The PDK used here is ASAP7 with modified .lib files: the timing, capacitance and power values were changed, while the .lef, .gds and wire RC files are unchanged. All results below are for the modified .lib, and differ from what the original PDK gives.

## src/rtl/dc_pkg.sv

```systemverilog
// Shared types and default timing for the duty-cycle button conditioner.
package dc_pkg;

  typedef enum logic [1:0] {
    ST_IDLE   = 2'd0,
    ST_HOLD   = 2'd1,
    ST_REPEAT = 2'd2
  } ch_state_e;

  localparam int DEF_SYNC_STAGES     = 2;
  localparam int DEF_DEBOUNCE_CYCLES = 4;
  localparam int DEF_HOLD_CYCLES     = 64;
  localparam int DEF_REPEAT_CYCLES   = 16;
  localparam int DEF_REPEAT_EN       = 1;

  // Counter width that never collapses to zero bits for tiny ranges.
  function automatic int cnt_width(input int n);
    return (n <= 1) ? 1 : $clog2(n);
  endfunction

endpackage

```

## src/rtl/button_channel.sv

```systemverilog
// One button: synchroniser, debounce filter and press/auto-repeat FSM.
// raw_pulse_out is registered and one clock wide per step request.
import dc_pkg::*;

module button_channel #(
  parameter int SYNC_STAGES     = DEF_SYNC_STAGES,
  parameter int DEBOUNCE_CYCLES = DEF_DEBOUNCE_CYCLES,
  parameter int HOLD_CYCLES     = DEF_HOLD_CYCLES,
  parameter int REPEAT_CYCLES   = DEF_REPEAT_CYCLES,
  parameter int REPEAT_EN       = DEF_REPEAT_EN
) (
  input  logic clk,
  input  logic reset,
  input  logic btn_in,
  output logic db_out,
  output logic raw_pulse_out
);

  localparam int CNT_W   = cnt_width(DEBOUNCE_CYCLES);
  localparam int TMR_MAX = ((HOLD_CYCLES > REPEAT_CYCLES) ? HOLD_CYCLES : REPEAT_CYCLES) - 1;
  localparam int TMR_W   = cnt_width(TMR_MAX + 1);

  logic [SYNC_STAGES-1:0] sync_q, sync_d;
  logic                   db_q, db_d;
  logic [CNT_W-1:0]       cnt_q, cnt_d;
  ch_state_e              state_q, state_d;
  logic [TMR_W-1:0]       tmr_q, tmr_d;
  logic                   pulse_q, pulse_d;
  logic                   sync;

  assign sync = sync_q[SYNC_STAGES-1];

  always_comb begin
    sync_d = {sync_q[SYNC_STAGES-2:0], btn_in};
  end

  // Any sample agreeing with db restarts the stability count.
  always_comb begin
    db_d  = db_q;
    cnt_d = '0;
    if (sync != db_q) begin
      if (cnt_q == CNT_W'(DEBOUNCE_CYCLES - 1)) begin
        db_d = sync;
      end else begin
        cnt_d = cnt_q + 1'b1;
      end
    end
  end

  always_comb begin
    state_d = state_q;
    tmr_d   = tmr_q;
    pulse_d = 1'b0;
    case (state_q)
      ST_IDLE: begin
        if (db_q) begin
          pulse_d = 1'b1;
          state_d = ST_HOLD;
          tmr_d   = '0;
        end
      end
      ST_HOLD: begin
        if (!db_q) begin
          state_d = ST_IDLE;
          tmr_d   = '0;
        end else if (tmr_q == TMR_W'(HOLD_CYCLES - 1)) begin
          if (REPEAT_EN != 0) begin
            pulse_d = 1'b1;
            state_d = ST_REPEAT;
            tmr_d   = '0;
          end
        end else begin
          tmr_d = tmr_q + 1'b1;
        end
      end
      ST_REPEAT: begin
        if (!db_q) begin
          state_d = ST_IDLE;
          tmr_d   = '0;
        end else if (tmr_q == TMR_W'(REPEAT_CYCLES - 1)) begin
          pulse_d = 1'b1;
          tmr_d   = '0;
        end else begin
          tmr_d = tmr_q + 1'b1;
        end
      end
      default: begin
        state_d = ST_IDLE;
        tmr_d   = '0;
      end
    endcase
  end

  always_ff @(posedge clk) begin
    if (reset) begin
      sync_q  <= '0;
      db_q    <= 1'b0;
      cnt_q   <= '0;
      state_q <= ST_IDLE;
      tmr_q   <= '0;
      pulse_q <= 1'b0;
    end else begin
      sync_q  <= sync_d;
      db_q    <= db_d;
      cnt_q   <= cnt_d;
      state_q <= state_d;
      tmr_q   <= tmr_d;
      pulse_q <= pulse_d;
    end
  end

  assign db_out        = db_q;
  assign raw_pulse_out = pulse_q;

endmodule

```

## src/rtl/button_conditioner.sv

```systemverilog
// Two button channels plus chord lockout: a step on one channel is dropped
// while the opposite button is debounced-high.
import dc_pkg::*;

module button_conditioner #(
  parameter int SYNC_STAGES     = DEF_SYNC_STAGES,
  parameter int DEBOUNCE_CYCLES = DEF_DEBOUNCE_CYCLES,
  parameter int HOLD_CYCLES     = DEF_HOLD_CYCLES,
  parameter int REPEAT_CYCLES   = DEF_REPEAT_CYCLES,
  parameter int REPEAT_EN       = DEF_REPEAT_EN
) (
  input  logic clk,
  input  logic reset,
  input  logic inc_btn_in,
  input  logic dec_btn_in,
  output logic inc_pulse_out,
  output logic dec_pulse_out,
  output logic inc_held_out,
  output logic dec_held_out
);

  logic inc_db, dec_db, inc_raw, dec_raw;
  logic inc_pulse_q, inc_pulse_d, dec_pulse_q, dec_pulse_d;
  logic inc_held_q, inc_held_d, dec_held_q, dec_held_d;

  button_channel #(
    .SYNC_STAGES(SYNC_STAGES), .DEBOUNCE_CYCLES(DEBOUNCE_CYCLES),
    .HOLD_CYCLES(HOLD_CYCLES), .REPEAT_CYCLES(REPEAT_CYCLES), .REPEAT_EN(REPEAT_EN)
  ) u_inc (
    .clk(clk), .reset(reset), .btn_in(inc_btn_in),
    .db_out(inc_db), .raw_pulse_out(inc_raw)
  );

  button_channel #(
    .SYNC_STAGES(SYNC_STAGES), .DEBOUNCE_CYCLES(DEBOUNCE_CYCLES),
    .HOLD_CYCLES(HOLD_CYCLES), .REPEAT_CYCLES(REPEAT_CYCLES), .REPEAT_EN(REPEAT_EN)
  ) u_dec (
    .clk(clk), .reset(reset), .btn_in(dec_btn_in),
    .db_out(dec_db), .raw_pulse_out(dec_raw)
  );

  // Simultaneous presses lock each other out, so neither steps.
  always_comb begin
    inc_pulse_d = inc_raw & ~dec_db;
    dec_pulse_d = dec_raw & ~inc_db;
    inc_held_d  = inc_db;
    dec_held_d  = dec_db;
  end

  always_ff @(posedge clk) begin
    if (reset) begin
      inc_pulse_q <= 1'b0;
      dec_pulse_q <= 1'b0;
      inc_held_q  <= 1'b0;
      dec_held_q  <= 1'b0;
    end else begin
      inc_pulse_q <= inc_pulse_d;
      dec_pulse_q <= dec_pulse_d;
      inc_held_q  <= inc_held_d;
      dec_held_q  <= dec_held_d;
    end
  end

  assign inc_pulse_out = inc_pulse_q;
  assign dec_pulse_out = dec_pulse_q;
  assign inc_held_out  = inc_held_q;
  assign dec_held_out  = dec_held_q;

endmodule

```

## config.mk

```make
export PLATFORM = asap7
export DESIGN_NAME = button_conditioner
export DESIGN_NICKNAME = d
export VERILOG_FILES = /design/src/rtl/dc_pkg.sv /design/src/rtl/button_channel.sv /design/src/rtl/button_conditioner.sv
export SDC_FILE = /design/constraint.sdc
export NUM_CORES = 1
export LEC_CHECK = 0
export BUFFER_PORTS_ARGS = -buffer_cell BUFx2_ASAP7_75t_R
export CAP_MARGIN = 5
export CORE_MARGIN = 1.2
export CORE_UTILIZATION = 60
export CORNER = TC
export DETAILED_ROUTE_END_ITERATION = 6
export PLACE_DENSITY_LB_ADDON = 0.2
export SETUP_SLACK_MARGIN = 15.0
export SYNTH_ARGS = -nofsm -noshare
export SYNTH_HDL_FRONTEND = slang
export SYNTH_SLANG_ARGS = --single-unit
export TC_NLDM_LIB_FILES = /design/modified/asap7sc7p5t_AO_RVT_TT_nldm_211120.lib /design/modified/asap7sc7p5t_INVBUF_RVT_TT_nldm_220122.lib /design/modified/asap7sc7p5t_OA_RVT_TT_nldm_211120.lib /design/modified/asap7sc7p5t_SIMPLE_RVT_TT_nldm_211120.lib /design/modified/asap7sc7p5t_SEQ_RVT_TT_nldm_220123.lib
```

## constraint.sdc

```tcl
# times in ps, capacitances in fF
create_clock -name clk -period 685 [get_ports clk]
set_clock_uncertainty 20 [all_clocks]
set_input_delay 171.25 -clock clk [delete_from_list [all_inputs] [get_ports clk]]
set_output_delay 171.25 -clock clk [all_outputs]
set_load 5 [all_outputs]
```

## asap7_excerpts/config.mk

```make
# Some lines of asap7/config.mk
# A value set with ?= is a default, which the design's own settings replace.
export DONT_USE_CELLS          = *x1p*_ASAP7* *xp*_ASAP7*
export DONT_USE_CELLS          += SDF* ICG*
export PLACE_DENSITY ?= 0.60
export MIN_ROUTING_LAYER       ?= M2
export MIN_CLK_ROUTING_LAYER   ?= M4
export MAX_ROUTING_LAYER       ?= M7
```

## asap7_excerpts/tech.lef

```lef
# Some lines of asap7/lef/asap7_tech_1x_201209.lef
LAYER M2
  TYPE ROUTING ;
  DIRECTION HORIZONTAL ;
  WIDTH 0.018 ;
  PITCH 0.045 0.036 ;
END M2
LAYER M3
  TYPE ROUTING ;
  DIRECTION VERTICAL ;
  PITCH 0.036 ;
  WIDTH 0.018 ;
END M3
LAYER M4
  TYPE ROUTING ;
  DIRECTION HORIZONTAL ;
  PITCH 0.048 ;
  WIDTH 0.024 ;
END M4
LAYER M5
  TYPE ROUTING ;
  DIRECTION VERTICAL ;
  PITCH 0.048 ;
  WIDTH 0.024 ;
END M5
LAYER M6
  TYPE ROUTING ;
  DIRECTION HORIZONTAL ;
  PITCH 0.064 ;
  WIDTH 0.032 ;
END M6
LAYER M7
  TYPE ROUTING ;
  DIRECTION VERTICAL ;
  PITCH 0.064 ;
  WIDTH 0.032 ;
  TYPE ROUTING ;
  DIRECTION VERTICAL ;
END M7
# Some lines of asap7/lef/asap7sc7p5t_28_R_1x_220121a.lef
SITE asap7sc7p5t
  CLASS CORE ;
  SIZE 0.054 BY 0.270 ;
END asap7sc7p5t
```

## asap7_excerpts/setRC.tcl

```tcl
# Some lines of asap7/setRC.tcl
# Resistance in kohm and capacitance in fF, per um of wire. Final timing uses extracted values instead.
set_layer_rc -layer M2 -resistance 4.62311E-02 -capacitance 1.84542E-01
set_layer_rc -layer M3 -resistance 3.63251E-02 -capacitance 1.53955E-01
set_layer_rc -layer M4 -resistance 2.03083E-02 -capacitance 1.89434E-01
set_layer_rc -layer M5 -resistance 1.93005E-02 -capacitance 1.71593E-01
set_layer_rc -layer M6 -resistance 1.18619E-02 -capacitance 1.76146E-01
set_layer_rc -layer M7 -resistance 1.25311E-02 -capacitance 1.47030E-01
set_wire_rc -signal -resistance 3.23151E-02 -capacitance 1.73323E-01
set_wire_rc -clock -resistance 5.13971E-02 -capacitance 1.44549E-01
```

## asap7_excerpts/modified/cells.lib

```liberty
/* Modified .lib (not the original ASAP7 values) */
/* Excerpt of the modified library that the flow read. Cells: for some kinds of gate, the type with
   the most instances after synthesis of the first run. Some cells of the worst setup path after
   layout of the first run are included. Some of that path's arcs have their delay table, with only
   the index points near the path's slews and loads. Where several tables fit an arc's edges, the
   slowest sets its delay; tables that set no delay on this path are left out. The other tables are
   samples, cut to their first index points. All files have the units and conditions of the first.
   Other cells, attributes and tables are omitted. */
/* /design/modified/asap7sc7p5t_AO_RVT_TT_nldm_211120.lib (modified) */
library (asap7sc7p5t_AO_RVT_TT_nldm_211120) {
  delay_model : table_lookup;
  capacitive_load_unit (1,ff);
  leakage_power_unit : "1pW";
  time_unit : "1ps";
  voltage_unit : "1V";
  nom_voltage : 0.7;
  lu_table_template (delay_template_7x7_x1) {
    variable_1 : input_net_transition;
    variable_2 : total_output_net_capacitance;
  }
  cell (AO21x1_ASAP7_75t_R) {
    area : 0.08748;
    leakage_power () {
      value : 209.906;
    }
    pin (Y) {
      direction : output;
      function : "(A1 * A2) + (B)";
      max_capacitance : 46.08;
    }
    pin (A1) {
      direction : input;
      capacitance : 0.417019;
    }
    pin (A2) {
      direction : input;
      capacitance : 0.427515;
    }
    pin (B) {
      direction : input;
      capacitance : 0.428053;
    }
  }
  cell (AO221x1_ASAP7_75t_R) {
    area : 0.1458;
    pin (Y) {
      direction : output;
      function : "(A1 * A2) + (B1 * B2) + (C)";
      max_capacitance : 46.08;
      timing () {
        related_pin : "A2";
        timing_sense : positive_unate;
        timing_type : combinational;
        when : "(A1 * !B1 * !B2 * !C)";
        cell_rise (delay_template_7x7_x1) {
          index_1 ("5, 10");
          index_2 ("0.72, 1.44");
          values ( \
            "32.6091, 37.2032", \
            "34.0804, 38.6985" \
          );
        }
      }
    }
    pin (A1) {
      direction : input;
      capacitance : 0.353932;
    }
    pin (A2) {
      direction : input;
      capacitance : 0.328205;
    }
    pin (B1) {
      direction : input;
      capacitance : 0.388377;
    }
    pin (B2) {
      direction : input;
      capacitance : 0.363715;
    }
    pin (C) {
      direction : input;
      capacitance : 0.361243;
    }
  }
}
/* /design/modified/asap7sc7p5t_INVBUF_RVT_TT_nldm_220122.lib (modified) */
library (asap7sc7p5t_INVBUF_RVT_TT_nldm_211120) {
  lu_table_template (delay_template_7x7_x1) {
    variable_1 : input_net_transition;
    variable_2 : total_output_net_capacitance;
  }
  cell (BUFx2_ASAP7_75t_R) {
    area : 0.0729;
    leakage_power () {
      value : 192.361;
    }
    pin (Y) {
      direction : output;
      function : "A";
      max_capacitance : 92.16;
      timing () {
        related_pin : "A";
        timing_sense : positive_unate;
        timing_type : combinational;
        cell_fall (delay_template_7x7_x1) {
          index_1 ("5, 10");
          index_2 ("2.88, 5.76, 11.52");
          values ( \
            "18.5052, 23.0312, 31.3545", \
            "19.9732, 24.4998, 32.8234" \
          );
        }
      }
    }
    pin (A) {
      direction : input;
      capacitance : 0.45948;
    }
  }
  cell (INVx1_ASAP7_75t_R) {
    area : 0.04374;
    leakage_power () {
      value : 63.9485;
    }
    pin (Y) {
      direction : output;
      function : "!A";
      max_capacitance : 46.08;
      timing () {
        related_pin : "A";
        timing_sense : negative_unate;
        timing_type : combinational;
        cell_rise (delay_template_7x7_x1) {
          index_1 ("20, 40, 80");
          index_2 ("5.76, 11.52, 23.04, 46.08");
          values ( \
            "41.221, 69.9031, 127.643, 242.762", \
            "50.7516, 79.3915, 136.903, 252.465", \
            "68.9859, 99.0006, 156.248, 271.165" \
          );
        }
      }
    }
    pin (A) {
      direction : input;
      capacitance : 0.477345;
    }
  }
}
/* /design/modified/asap7sc7p5t_OA_RVT_TT_nldm_211120.lib (modified) */
library (asap7sc7p5t_OA_RVT_TT_nldm_211120) {
  lu_table_template (delay_template_7x7_x1) {
    variable_1 : input_net_transition;
    variable_2 : total_output_net_capacitance;
  }
  cell (OA21x2_ASAP7_75t_R) {
    area : 0.10206;
    leakage_power () {
      value : 416.103;
    }
    pin (Y) {
      direction : output;
      function : "(A1 * B) + (A2 * B)";
      max_capacitance : 92.16;
      timing () {
        related_pin : "A1";
        timing_sense : positive_unate;
        timing_type : combinational;
        cell_rise (delay_template_7x7_x1) {
          index_1 ("5, 10");
          index_2 ("1.44, 2.88, 5.76");
          values ( \
            "16.4072, 19.2759, 24.255", \
            "17.5902, 20.457, 25.4299" \
          );
        }
      }
    }
    pin (A1) {
      direction : input;
      capacitance : 0.460388;
    }
    pin (A2) {
      direction : input;
      capacitance : 0.48546;
    }
    pin (B) {
      direction : input;
      capacitance : 0.475303;
    }
  }
}
/* /design/modified/asap7sc7p5t_SIMPLE_RVT_TT_nldm_211120.lib (modified) */
library (asap7sc7p5t_SIMPLE_RVT_TT_nldm_211120) {
  lu_table_template (delay_template_7x7_x1) {
    variable_1 : input_net_transition;
    variable_2 : total_output_net_capacitance;
  }
  power_lut_template (power_template_7x7_x1) {
    variable_1 : input_transition_time;
    variable_2 : total_output_net_capacitance;
  }
  cell (AND2x2_ASAP7_75t_R) {
    area : 0.08748;
    leakage_power () {
      value : 241.155;
    }
    pin (Y) {
      direction : output;
      function : "(A * B)";
      max_capacitance : 92.16;
      timing () {
        related_pin : "A";
        timing_sense : positive_unate;
        timing_type : combinational;
        cell_rise (delay_template_7x7_x1) {
          index_1 ("80, 160");
          index_2 ("1.44, 2.88");
          values ( \
            "27.3127, 30.5199", \
            "33.4482, 36.7981" \
          );
        }
      }
      internal_power () {
        related_pin : "B";
        rise_power (power_template_7x7_x1) {
          index_1 ("5, 10");
          index_2 ("1.44, 2.88");
          values ( \
            "0.155836, 0.162891", \
            "0.152826, 0.159804" \
          );
        }
      }
    }
    pin (A) {
      direction : input;
      capacitance : 0.541325;
    }
    pin (B) {
      direction : input;
      capacitance : 0.589481;
    }
  }
  cell (NAND2x1_ASAP7_75t_R) {
    area : 0.08748;
    leakage_power () {
      value : 109.483;
    }
    pin (Y) {
      direction : output;
      function : "(!A) + (!B)";
      max_capacitance : 46.08;
      timing () {
        related_pin : "A";
        timing_sense : negative_unate;
        timing_type : combinational;
        cell_rise (delay_template_7x7_x1) {
          index_1 ("5, 10");
          index_2 ("0.72, 1.44, 2.88");
          values ( \
            "8.30168, 10.673, 15.2982", \
            "9.674, 12.1232, 16.733" \
          );
        }
      }
    }
    pin (A) {
      direction : input;
      capacitance : 0.950576;
    }
    pin (B) {
      direction : input;
      capacitance : 0.950718;
    }
  }
  cell (NOR2x1_ASAP7_75t_R) {
    area : 0.08748;
    leakage_power () {
      value : 176.435;
    }
    pin (Y) {
      direction : output;
      function : "(!A * !B)";
      max_capacitance : 46.08;
      timing () {
        related_pin : "A";
        timing_sense : negative_unate;
        timing_type : combinational;
        cell_rise (delay_template_7x7_x1) {
          index_1 ("5, 10");
          index_2 ("0.72, 1.44");
          values ( \
            "11.8701, 15.4584", \
            "13.7931, 17.4097" \
          );
        }
      }
    }
    pin (A) {
      direction : input;
      capacitance : 0.971319;
    }
    pin (B) {
      direction : input;
      capacitance : 0.986665;
    }
  }
  cell (OR3x1_ASAP7_75t_R) {
    area : 0.08748;
    leakage_power () {
      value : 186.706;
    }
    pin (Y) {
      direction : output;
      function : "(A) + (B) + (C)";
      max_capacitance : 46.08;
      timing () {
        related_pin : "A";
        timing_sense : positive_unate;
        timing_type : combinational;
        cell_rise (delay_template_7x7_x1) {
          index_1 ("5, 10, 20");
          index_2 ("0.72, 1.44");
          values ( \
            "16.3648, 20.1289", \
            "18.4259, 22.1829", \
            "21.9621, 25.7283" \
          );
        }
      }
    }
    pin (A) {
      direction : input;
      capacitance : 0.603339;
    }
    pin (B) {
      direction : input;
      capacitance : 0.564123;
    }
    pin (C) {
      direction : input;
      capacitance : 0.564415;
    }
  }
  cell (XOR2x2_ASAP7_75t_R) {
    area : 0.16038;
    leakage_power () {
      value : 488.162;
    }
    pin (Y) {
      direction : output;
      function : "(A * !B) + (!A * B)";
      max_capacitance : 92.16;
      timing () {
        related_pin : "A";
        timing_sense : positive_unate;
        timing_type : combinational;
        when : "!B";
        cell_rise (delay_template_7x7_x1) {
          index_1 ("5, 10, 20");
          index_2 ("1.44, 2.88, 5.76");
          values ( \
            "25.0851, 29.3394, 36.6306", \
            "26.3987, 30.6501, 37.9412", \
            "28.8345, 33.0661, 40.3318" \
          );
        }
      }
      internal_power () {
        related_pin : "B";
        when : "!A";
        rise_power (power_template_7x7_x1) {
          index_1 ("5, 10, 20");
          index_2 ("1.44, 2.88");
          values ( \
            "0.247574, 0.255316", \
            "0.24407, 0.25224", \
            "0.240585, 0.24786" \
          );
        }
      }
    }
    pin (A) {
      direction : input;
      capacitance : 0.819545;
    }
    pin (B) {
      direction : input;
      capacitance : 0.865108;
    }
  }
}
/* /design/modified/asap7sc7p5t_SEQ_RVT_TT_nldm_220123.lib (modified) */
library (asap7sc7p5t_SEQ_RVT_TT_nldm_220123) {
  lu_table_template (delay_template_7x7) {
    variable_1 : input_net_transition;
    variable_2 : total_output_net_capacitance;
  }
  power_lut_template (passive_power_template_7x1) {
    variable_1 : input_transition_time;
  }
  cell (DFFHQNx1_ASAP7_75t_R) {
    area : 0.2916;
    leakage_power () {
      value : 434.203;
    }
    pin (QN) {
      direction : output;
      function : "IQN";
      max_capacitance : 46.08;
      timing () {
        related_pin : "CLK";
        timing_sense : non_unate;
        timing_type : rising_edge;
        cell_rise (delay_template_7x7) {
          index_1 ("5, 10");
          index_2 ("0.72, 1.44");
          values ( \
            "42.197, 46.5827", \
            "43.7502, 48.1407" \
          );
        }
      }
    }
    pin (CLK) {
      direction : input;
      capacitance : 0.493725;
      internal_power () {
        when : "(!D * !QN)";
        fall_power (passive_power_template_7x1) {
          index_1 ("5, 10");
          values ( \
            "0.545145, 0.541885" \
          );
        }
      }
    }
    pin (D) {
      direction : input;
      capacitance : 0.581175;
    }
    ff (IQN,IQNN) {
      clocked_on : "CLK";
      next_state : "!D";
    }
  }
}
```

The following results are with the modified .lib, not the original.
# == Word level (Yosys, flattened, before mapping) ==
# Cells that the tools add are included.
# classes
n_mux,34
addsub,4
reduce_logical,8
n_bitwise,6
n_eq_ne,18
# op_table
op,n
6-bit two-way mux,10
6-bit case mux with 3 select lines,2
2-bit two-way mux,8
"6-bit by 1-bit adder with 6-bit output, second input constant",2
"6-bit by 4-bit == test with 1-bit output, second input constant",2
"6-bit == test, second input constant",2
2-bit case mux with 3 select lines,2
1-bit two-way mux,10
"2-bit == test, second input constant",4
"3-bit != test, second input constant",2
1-bit case mux with 3 select lines,2
3-bit AND reduction,2
3-bit OR reduction,2
"2-bit by 1-bit adder with 2-bit output, second input constant",2
"2-bit by 1-bit == test with 1-bit output, second input constant",2
2-bit logical NOT,2
"2-bit by 1-bit != test with 1-bit output, second input constant",2
"2-bit != test, second input constant",2
1-bit inverter,4
2-bit AND reduction,2
1-bit bitwise AND,2
1-bit != test,2
# word_totals
wordCells,86
output_inout_bits,4
ff_bits,32

# == Depth between registers and ports, before layout ==
# Gate-level depths: netlist of the first run.
# depth
ltp_word,4
mapped_depth,6

# == Modules after synthesis ==
# A second synthesis of the first run with hierarchy kept.
# unflattened
cells_unflattened,165
area_unflattened_um2,22.074
# by_module_without_submodules
mod,area_per_inst_um2,instances,cells_per_inst,seq_area_each_um2
button_channel,10.089,2,75,4.082
button_conditioner,1.895,1,15,1.166

# == Worst setup path after synthesis of the first run ==
# No wires, ideal clock.
# synth_path
kind,input -> register
start,in reset
end,reg u_inc.tmr_q[1]
path_stages,5
arrival_time_ps,306.4
slack_ps,354.2
setup_ps,4.4
cell_sequence,BUFx2 NOR2x1 OA211x2 AO221x1 BUFx3
# synth_rtl
item,line_no,rtl
"start, declared",button_conditioner.sv:13,"input logic reset,"
"end signal, assigned",button_channel.sv:107,tmr_q <= tmr_d;
"end, declared",button_channel.sv:27,"logic [TMR_W-1:0] tmr_q, tmr_d;"

# == Cells and area after synthesis of the first run, for the excerpt's cell types ==
# synth_cell_usage
lib_cell,n,area_um2
DFFHQNx1,32,9.331
INVx1,20,0.875
AND2x2,19,1.662
OA21x2,13,1.327
BUFx2,10,0.729
XOR2x2,9,1.443
NOR2x1,7,0.612
NAND2x1,6,0.525
OR3x1,6,0.525
AO21x1,3,0.262
AO221x1,1,0.146
other types (14),41,4.607
total,167,22.045

# == Worst setup path after layout of the first run, arc by arc ==
# Loads are pin plus wire capacitance. Wire resistance can move a delay away from a plain table lookup.
# layout_path_start
kind,input -> register
port_arrival_ps,171.2
# layout_path_arcs
lib_cell,arc,edges,wire_delay_in_ps,input_slew_ps,load_fF,cell_delay_ps
BUFx2,A->Y,fall->fall,0.0,0.1,5.51,20.9
INVx1,A->Y,fall->rise,0.5,20.8,13.33,78.2
AND2x2,A->Y,rise->rise,2.3,159.5,0.40,31.0
AO221x1,A2->Y,rise->rise,0.0,9.4,0.68,33.6
# layout_capture
arrival_time_ps,337.8
t_required_ps,694.0
slack_ps,356.2

The following results are with the modified .lib, not the original.
==> summary.txt, run 1 <==
Placed design
  • I/O Buffers: 7
  • Final HPWL DP: 232 µm
  • GPL Wtd Cong: 0.477
  • Dpl cell area: around 23 µm²

Worst setup path
  • Element type at the critical path start: primary input
  • Critical Path AT: roughly 340 ps
  • Max FO, Critical Path: 20
  • Crit path capture type: register
  • Kind of critical path: primary input to register
  • Worst path required time: about 690 ps

STA
  • RSZ-0062 raised after global routing: no
  • Sum Neg Setup Slack: 0 ps
  • Actual slew at the worst max-slew pin: around 160 ps
  • Relative slew slack: approximately half
  • Period minus WS final: roughly 330 ps
  • Final setup viols: 0
  • Final Max Slew Viols: 0
  • Fin crit share: about half
  • Fmax: 3040 MHz
  • Final hold vios: 0

Floorplan
  • Die width: 8.46 µm
  • Number of I/O pins: 8
  • Die area: 71.6 µm²
  • Std-Cell Rows: 21
  • Core ar.: around 34 µm²
  • Initial core utilization: between 60% and 70%
  • Die Y: 8.46 µm

Min path
  • Hold WC Path Type: register to register

Power and ir drop
  • Internal Power: 0.0619 mW
  • Pwr dens: ~3400 mW/mm²
  • Max VDD drop: between 0.9 and 1 mV
  • Clock Power Share: about a third
  • Sequential share of power: 65.4%
  • NetSw: between 0.015 and 0.02 mW
  • P_leak: 42.6 nW
  • Combinational power share: 2.6%
  • Switching share of power: roughly a quarter

Synthesis
  • Ys Warns: 1
  • Mapped Cells: between 150 and 200
  • Syn Std Cell Area: approximately 22 µm²
  • FFs w/ async S/R, synth: 0%
  • Post-Syn Nets: between 150 and 200
  • Leading post-synthesis cells by cell area: DFFHQNx1 42%, AND2x2 7.5%, XOR2x2 6.5%, OA211x2 6.3%, OA21x2 6.0%
  • Mean Syn Cell Area: between 0.1 and 0.15 µm²
  • Dominant synthesized flop cell: DFFHQNx1
  • Count of cell types in the netlist: 25
  • Largest area contributor in the netlist: DFFHQNx1
  • Top cell type's share of synthesized area: 42.3%
  • Most frequent cell after synthesis: DFFHQNx1
  • Top cells by count, synth: 32 x DFFHQNx1, 20 x INVx1, 19 x AND2x2
  • Sequential element share of the synthesized area: 42.3%
  • Number of synthesized register bits: 32

Detailed routing
  • Routed M3 length: 135 µm
  • Drt first pass iters: 4
  • Wire length on M4: around 30 µm
  • Wire per inst: around 1.4 µm
  • Vias per inst: 6.40
  • DRC violations left: 0
  • ANT nets after route: 0
  • Total number of vias: around 1.4k
  • Drt total wl: 306 µm
  • M2 Wirelength: 132 µm
  • Initial DRC count: 35

Clocking
  • CTS tree: done
  • Clock-pin slew on the worst setup and hold paths: 25 ps
  • Max clock buf depth: 2
  • # Post-CTS Setup Buffers: 0
  • Hold Buf Count CTS: 0
  • Post-CTS sizing: 0
  • CTS Buf Count: 5
  • H-tree levels: 2
  • Clk root buf: BUFx2
  • Later-pin clock latency in the skew report: ~41 ps
  • Clock sink total: 32

Layout
  • Nets: roughly 170
  • Final core occ: 69.0%
  • Share of layout cells above drive strength 1: 40.6%
  • Diode count: 0
  • Synthesis-to-finish area growth: 6.35%
  • Final non-filler cell area: ~23 µm²

GRT
  • Largest net degree at the start of global routing: 21
  • GRT Total Usage: around 5.9%
  • Vias in the first global route: 1269
  • Global-route wire length before repair: between 500 and 600 µm
  • Global route overflow: 0

Run status
  • Status: finished, final reports clean

Flow run
  • Max Cap Viol: 0
## registers in the layout, summed over array words and instances, names as in the netlist, 2 cells and up
register and flops:
u_dec.cnt_q 2, u_dec.state_q 2, u_dec.sync_q 2, u_dec.tmr_q 6, u_inc.cnt_q 2, u_inc.state_q 2, u_inc.sync_q 2, u_inc.tmr_q 6
## metal layers
| metal | global-route usage, % | up-vias | part of all wire, % |
|---|---|---|---|
| M1 | - | 561 | - |
| M2 | 14.5 | 718 | 43 |
| M3 | 9.82 | 68 | 44 |
| M4 | 2.27 | 10 | 9.8 |
| M5 | 2.55 | 0 | 2.3 |
| M6 | 0 | 0 | 0 |
| M7 | 0 | - | 0 |
## critical path, cell delays in order
cell and delay [ps]:
BUFx2 21, INVx1 78, AND2x2 31, AO221x1 34
## power by group through the flow
stage | Sequential (mW) | Combinational [mW] | Clock [mW]
final | 0.0528 | 0.00206 | 0.0259
after global routing | 0.0528 | 0.00219 | 0.0279
after CTS | 0.0528 | 0.00208 | 0.0264
after detailed placement | 0.0551 | 0.00207 | 0
after global placement | 0.0551 | 0.00203 | 0
after floorplan | 0.0550 | 0.00185 | 0
## logic make-up after synthesis
logic type | share of synthesized area, %
compound gates | 19.4
xor+xnor | 7.28
flops | 42.3
buf+inv | 7.67
simple gates | 23.3
## path summary, 6_finish.rpt
path                                          start  slack [ps]        endpoint  cells after the start
worst min-delay path            u_dec.raw_pulse_out          28   dec_pulse_out                      2
worst max-delay path                          reset         356  u_inc.tmr_q[1]                      4
worst max register to register       u_dec.tmr_q[0]         411  u_dec.tmr_q[5]                      4
worst min register to register  u_dec.raw_pulse_out          28   dec_pulse_out                      2
## through the flow
stage	hold slack [ps]	std cells	total power, mW	worst slack, ps
after global routing	30.9	212	0.0829	350
after CTS	29.2	212	0.0813	357
after detailed placement	29.4	205	0.0572	307
after global placement	28.4	205	0.0571	311
final	28.5	212	0.0808	356
after floorplan	27.3	167	0.0569	354
## placed cells by master, fill, tap and decap left out
cell and n:
AND4x1 1, INVx3 1, AND3x1 12, BUFx2 12, DFFHQNx1 32, NOR2x1 7
NOR3x1 1, NAND2x1 6, XOR2x2 9, AO221x1 1, AO21x1 3, OAI22x1 1
AO32x1 1, OA21x2 13, OR4x1 3, OR2x2 1, AOI211x1 1, AND2x2 19
INVx1 21, OR5x1 1, OR3x1 6, OA211x2 12, XNOR2x2 1, OAI21x1 4
OA221x2 1
## area by class of cell
cell class                      instances  area [µm²]
Multi-Input combinational cell        104        11.0
Clock buffer                            5       0.365
Tap cell                               42        1.22
Timing Repair Buffer                    7       0.510
Fill cell                             180        10.5
Inverter                               20       0.875
Sequential cell                        32        9.33
Clock inverter                          2       0.117
Note: power is estimated with default switching activity, not from simulation.
==> run 2, diff against run 1 <==
Settings changed: CORE_UTILIZATION 60 to 54.
Clock period 685 ps to 280 ps, I/O delays scaled along.
The following results are with the modified .lib, not the original.
==> run 2 against run 1 <==
Net effect:
- total power grew to 3.0 times the previous value
- final area increased by 5.5%
- core utilization fell by 6.0 points
- critical endpoint unchanged
- highest routed layer unchanged
==> summary.txt, run 2 (synthesized netlist as in run 1, its figures left out) <==
Clocking
  • # Post-CTS Setup Buffers: 0 (unchanged)
  • CTS Buf Count: 5 (unchanged)
  • Clock sink total: 32 (unchanged)
  • Later-pin clock latency in the skew report: 43 ps (about the same)
  • Clock-pin slew on the worst setup and hold paths: 27 ps (+2 ps)
  • Clk root buf: BUFx2
  • CTS tree: done
  • H-tree levels: 2 (unchanged)
  • Max clock buf depth: 2 (unchanged)
  • Post-CTS sizing: 0 (unchanged)
  • Hold Buf Count CTS: 0 (unchanged)

Detailed routing
  • Drt first pass iters: 2 (-2)
  • Initial DRC count: 26 (-26%)
  • Wire per inst: 1.34 µm (-7.2%)
  • Total number of vias: 1318 (-2.9%)
  • Drt total wl: 300 µm (-2.0%)
  • DRC violations left: 0 (unchanged)
  • ANT nets after route: 0 (unchanged)
  • Vias per inst: 5.88 (-8.1%)

Layout
  • Leading cell type in the layout, fill and taps excluded: DFFHQNx1
  • Synthesis-to-finish area growth: 12.2%
  • Number of fill cells: 207 (+15%)
  • Top Registers: u_dec.tmr_q: 6 flops, u_inc.tmr_q: 6 flops
  • Most frequent cells in the layout: 32 x DFFHQNx1, 20 x INVx1, 19 x AND2x2
  • Nets: 181 (+4.0%)
  • Share of layout cells above drive strength 1: 43.8% (+3.2 points)
  • Diode count: 0 (unchanged)
  • Fin cells: 224 (+5.7%)

Floorplan
  • Die area: 77.2 µm² (+7.9%)
  • Number of I/O pins: 8 (unchanged)
  • Die width: 8.79 µm (+3.9%)
  • Initial core utilization: 56.2% (-8.7 points)
  • Std-Cell Rows: 23 (+9.5%)
  • Die Y: 8.79 µm (+3.9%)
  • Core ar.: 39.2 µm² (+15%)

Worst setup path
  • Max FO, Critical Path: 6 (-70%)
  • Largest stage delay on the critical path: 66 ps (-12 ps)
  • Kind of critical path: register to register
  • Element type at the critical path start: register
  • Crit path from: u_inc.tmr_q[1]
  • Worst-path cell chain: OR4x1, OA211x2, OA211x2, AO221x1
  • Worst path required time: 302 ps (-392 ps)
  • Critical Path AT: 269 ps (-69 ps)
  • Crit path capture type: register
  • Critical Path Slowest Stage Cell: OR4x1
  • Most frequent CP cell: OA211x2
  • FF-to-FF Start: u_inc.tmr_q[1]

GRT
  • Global route overflow: 0 (unchanged)
  • GRT Total Usage: 5.31% (-0.56 points)
  • Global-route wire length before repair: 525 µm (-1.1%)
  • Vias in the first global route: 1270 (+0.079%)
  • Largest net degree at the start of global routing: 15 (-29%)

STA
  • Actual slew at the worst max-slew pin: 63.9 ps (-95.7 ps)
  • Sum Neg Setup Slack: 0 ps (unchanged)
  • Period minus WS final: approximately 250 ps
  • RSZ-0062 raised after global routing: no
  • Fmax: between 4000 and 5000 MHz
  • Final Max Slew Viols: 0 (unchanged)
  • Final hold vios: 0 (unchanged)
  • Final setup viols: 0 (unchanged)
  • Relative slew slack: 80.0% (+30 points)
  • Fin crit share: between 80% and 90%

Min path
  • Hold_sp: dec_btn_in
  • Hold WC Path Type: primary input to register

Flow run
  • Max Cap Viol: 0 (unchanged)

Placed design
  • GPL Wtd Cong: 0.509 (+6.6%)
  • Final HPWL DP: 233 µm (+0.30%)
  • I/O Buffers: 7 (unchanged)
  • Inst Count DP: 216 (+5.4%)

Power and ir drop
  • Max VDD drop: 3.71 mV (+280%)
  • Pwr dens: 9660 mW/mm² (+180%)
  • P_leak: 45.8 nW (+7.5%)

Run status
  • Status: finished, final reports clean
[run 2: power breakdown]
group | leakage (nW) | switching (mW) | total [mW] | internal, mW
logic | 30.7 | 0.00266 | 0.00556 | 0.00287
clock network | 1.78 | 0.0469 | 0.104 | 0.0573
registers | 13.3 | 0.000725 | 0.129 | 0.128
[run 2: routing by layer]
metal / up-vias / share of wire [%] / global-route usage (%) / routed length (µm)
M1: 576 / - / - / -
M2: 690 / 45 / 11.8 / 136
M3: 42 / 46 / 9.62 / 139
M4: 10 / 6.0 / 2.72 / 18
M5: 0 / 2.0 / 2.00 / 6
M6: 0 / 0 / 0 / 0
M7: - / 0 / 0 / 0
[run 2: cell type report]
cell class | instances | area (µm²) | share of cell area, %
repair buffers | 14 | 1.18 | 4.78
well taps | 46 | 1.34 | 5.42
inverters | 20 | 0.875 | 3.54
multi-input cells | 104 | 11.0 | 44.6
flip-flops and latches | 32 | 9.33 | 37.7
clock buffers | 8 | 0.977 | 3.95
[run 2: final timing paths]
check	to	slack (ps)	cells after the start
setup / recovery	u_inc.tmr_q[1]	33	4
hold / removal	u_dec.sync_q[0]	19	2
setup reg to reg	u_inc.tmr_q[1]	33	4
hold reg to reg	u_dec.sync_q[1]	26	1
[run 2: metrics by stage]
step	power [mW]	setup slack [ps]	util [%]	cell area, µm²	hold WS, ps
2_1_floorplan	0.139	19.3	-	22.0	27.3
3_3_place_gp	0.140	40.0	60.5	23.8	28.5
3_5_place_dp	0.140	36.6	60.5	23.8	29.2
4_1_cts	0.240	33.9	63.0	24.7	18.1
5_1_grt	0.244	27.8	63.0	24.7	15.7
6_report	0.239	33.5	63.0	24.7	18.7
[run 2: worst max-delay path: cells and delay by family (launching register included)]
family	cells	cell delay, ps
flip-flops	1	63
AND/OR/NAND/NOR	1	66
AO/OA/AOI/OAI	3	96
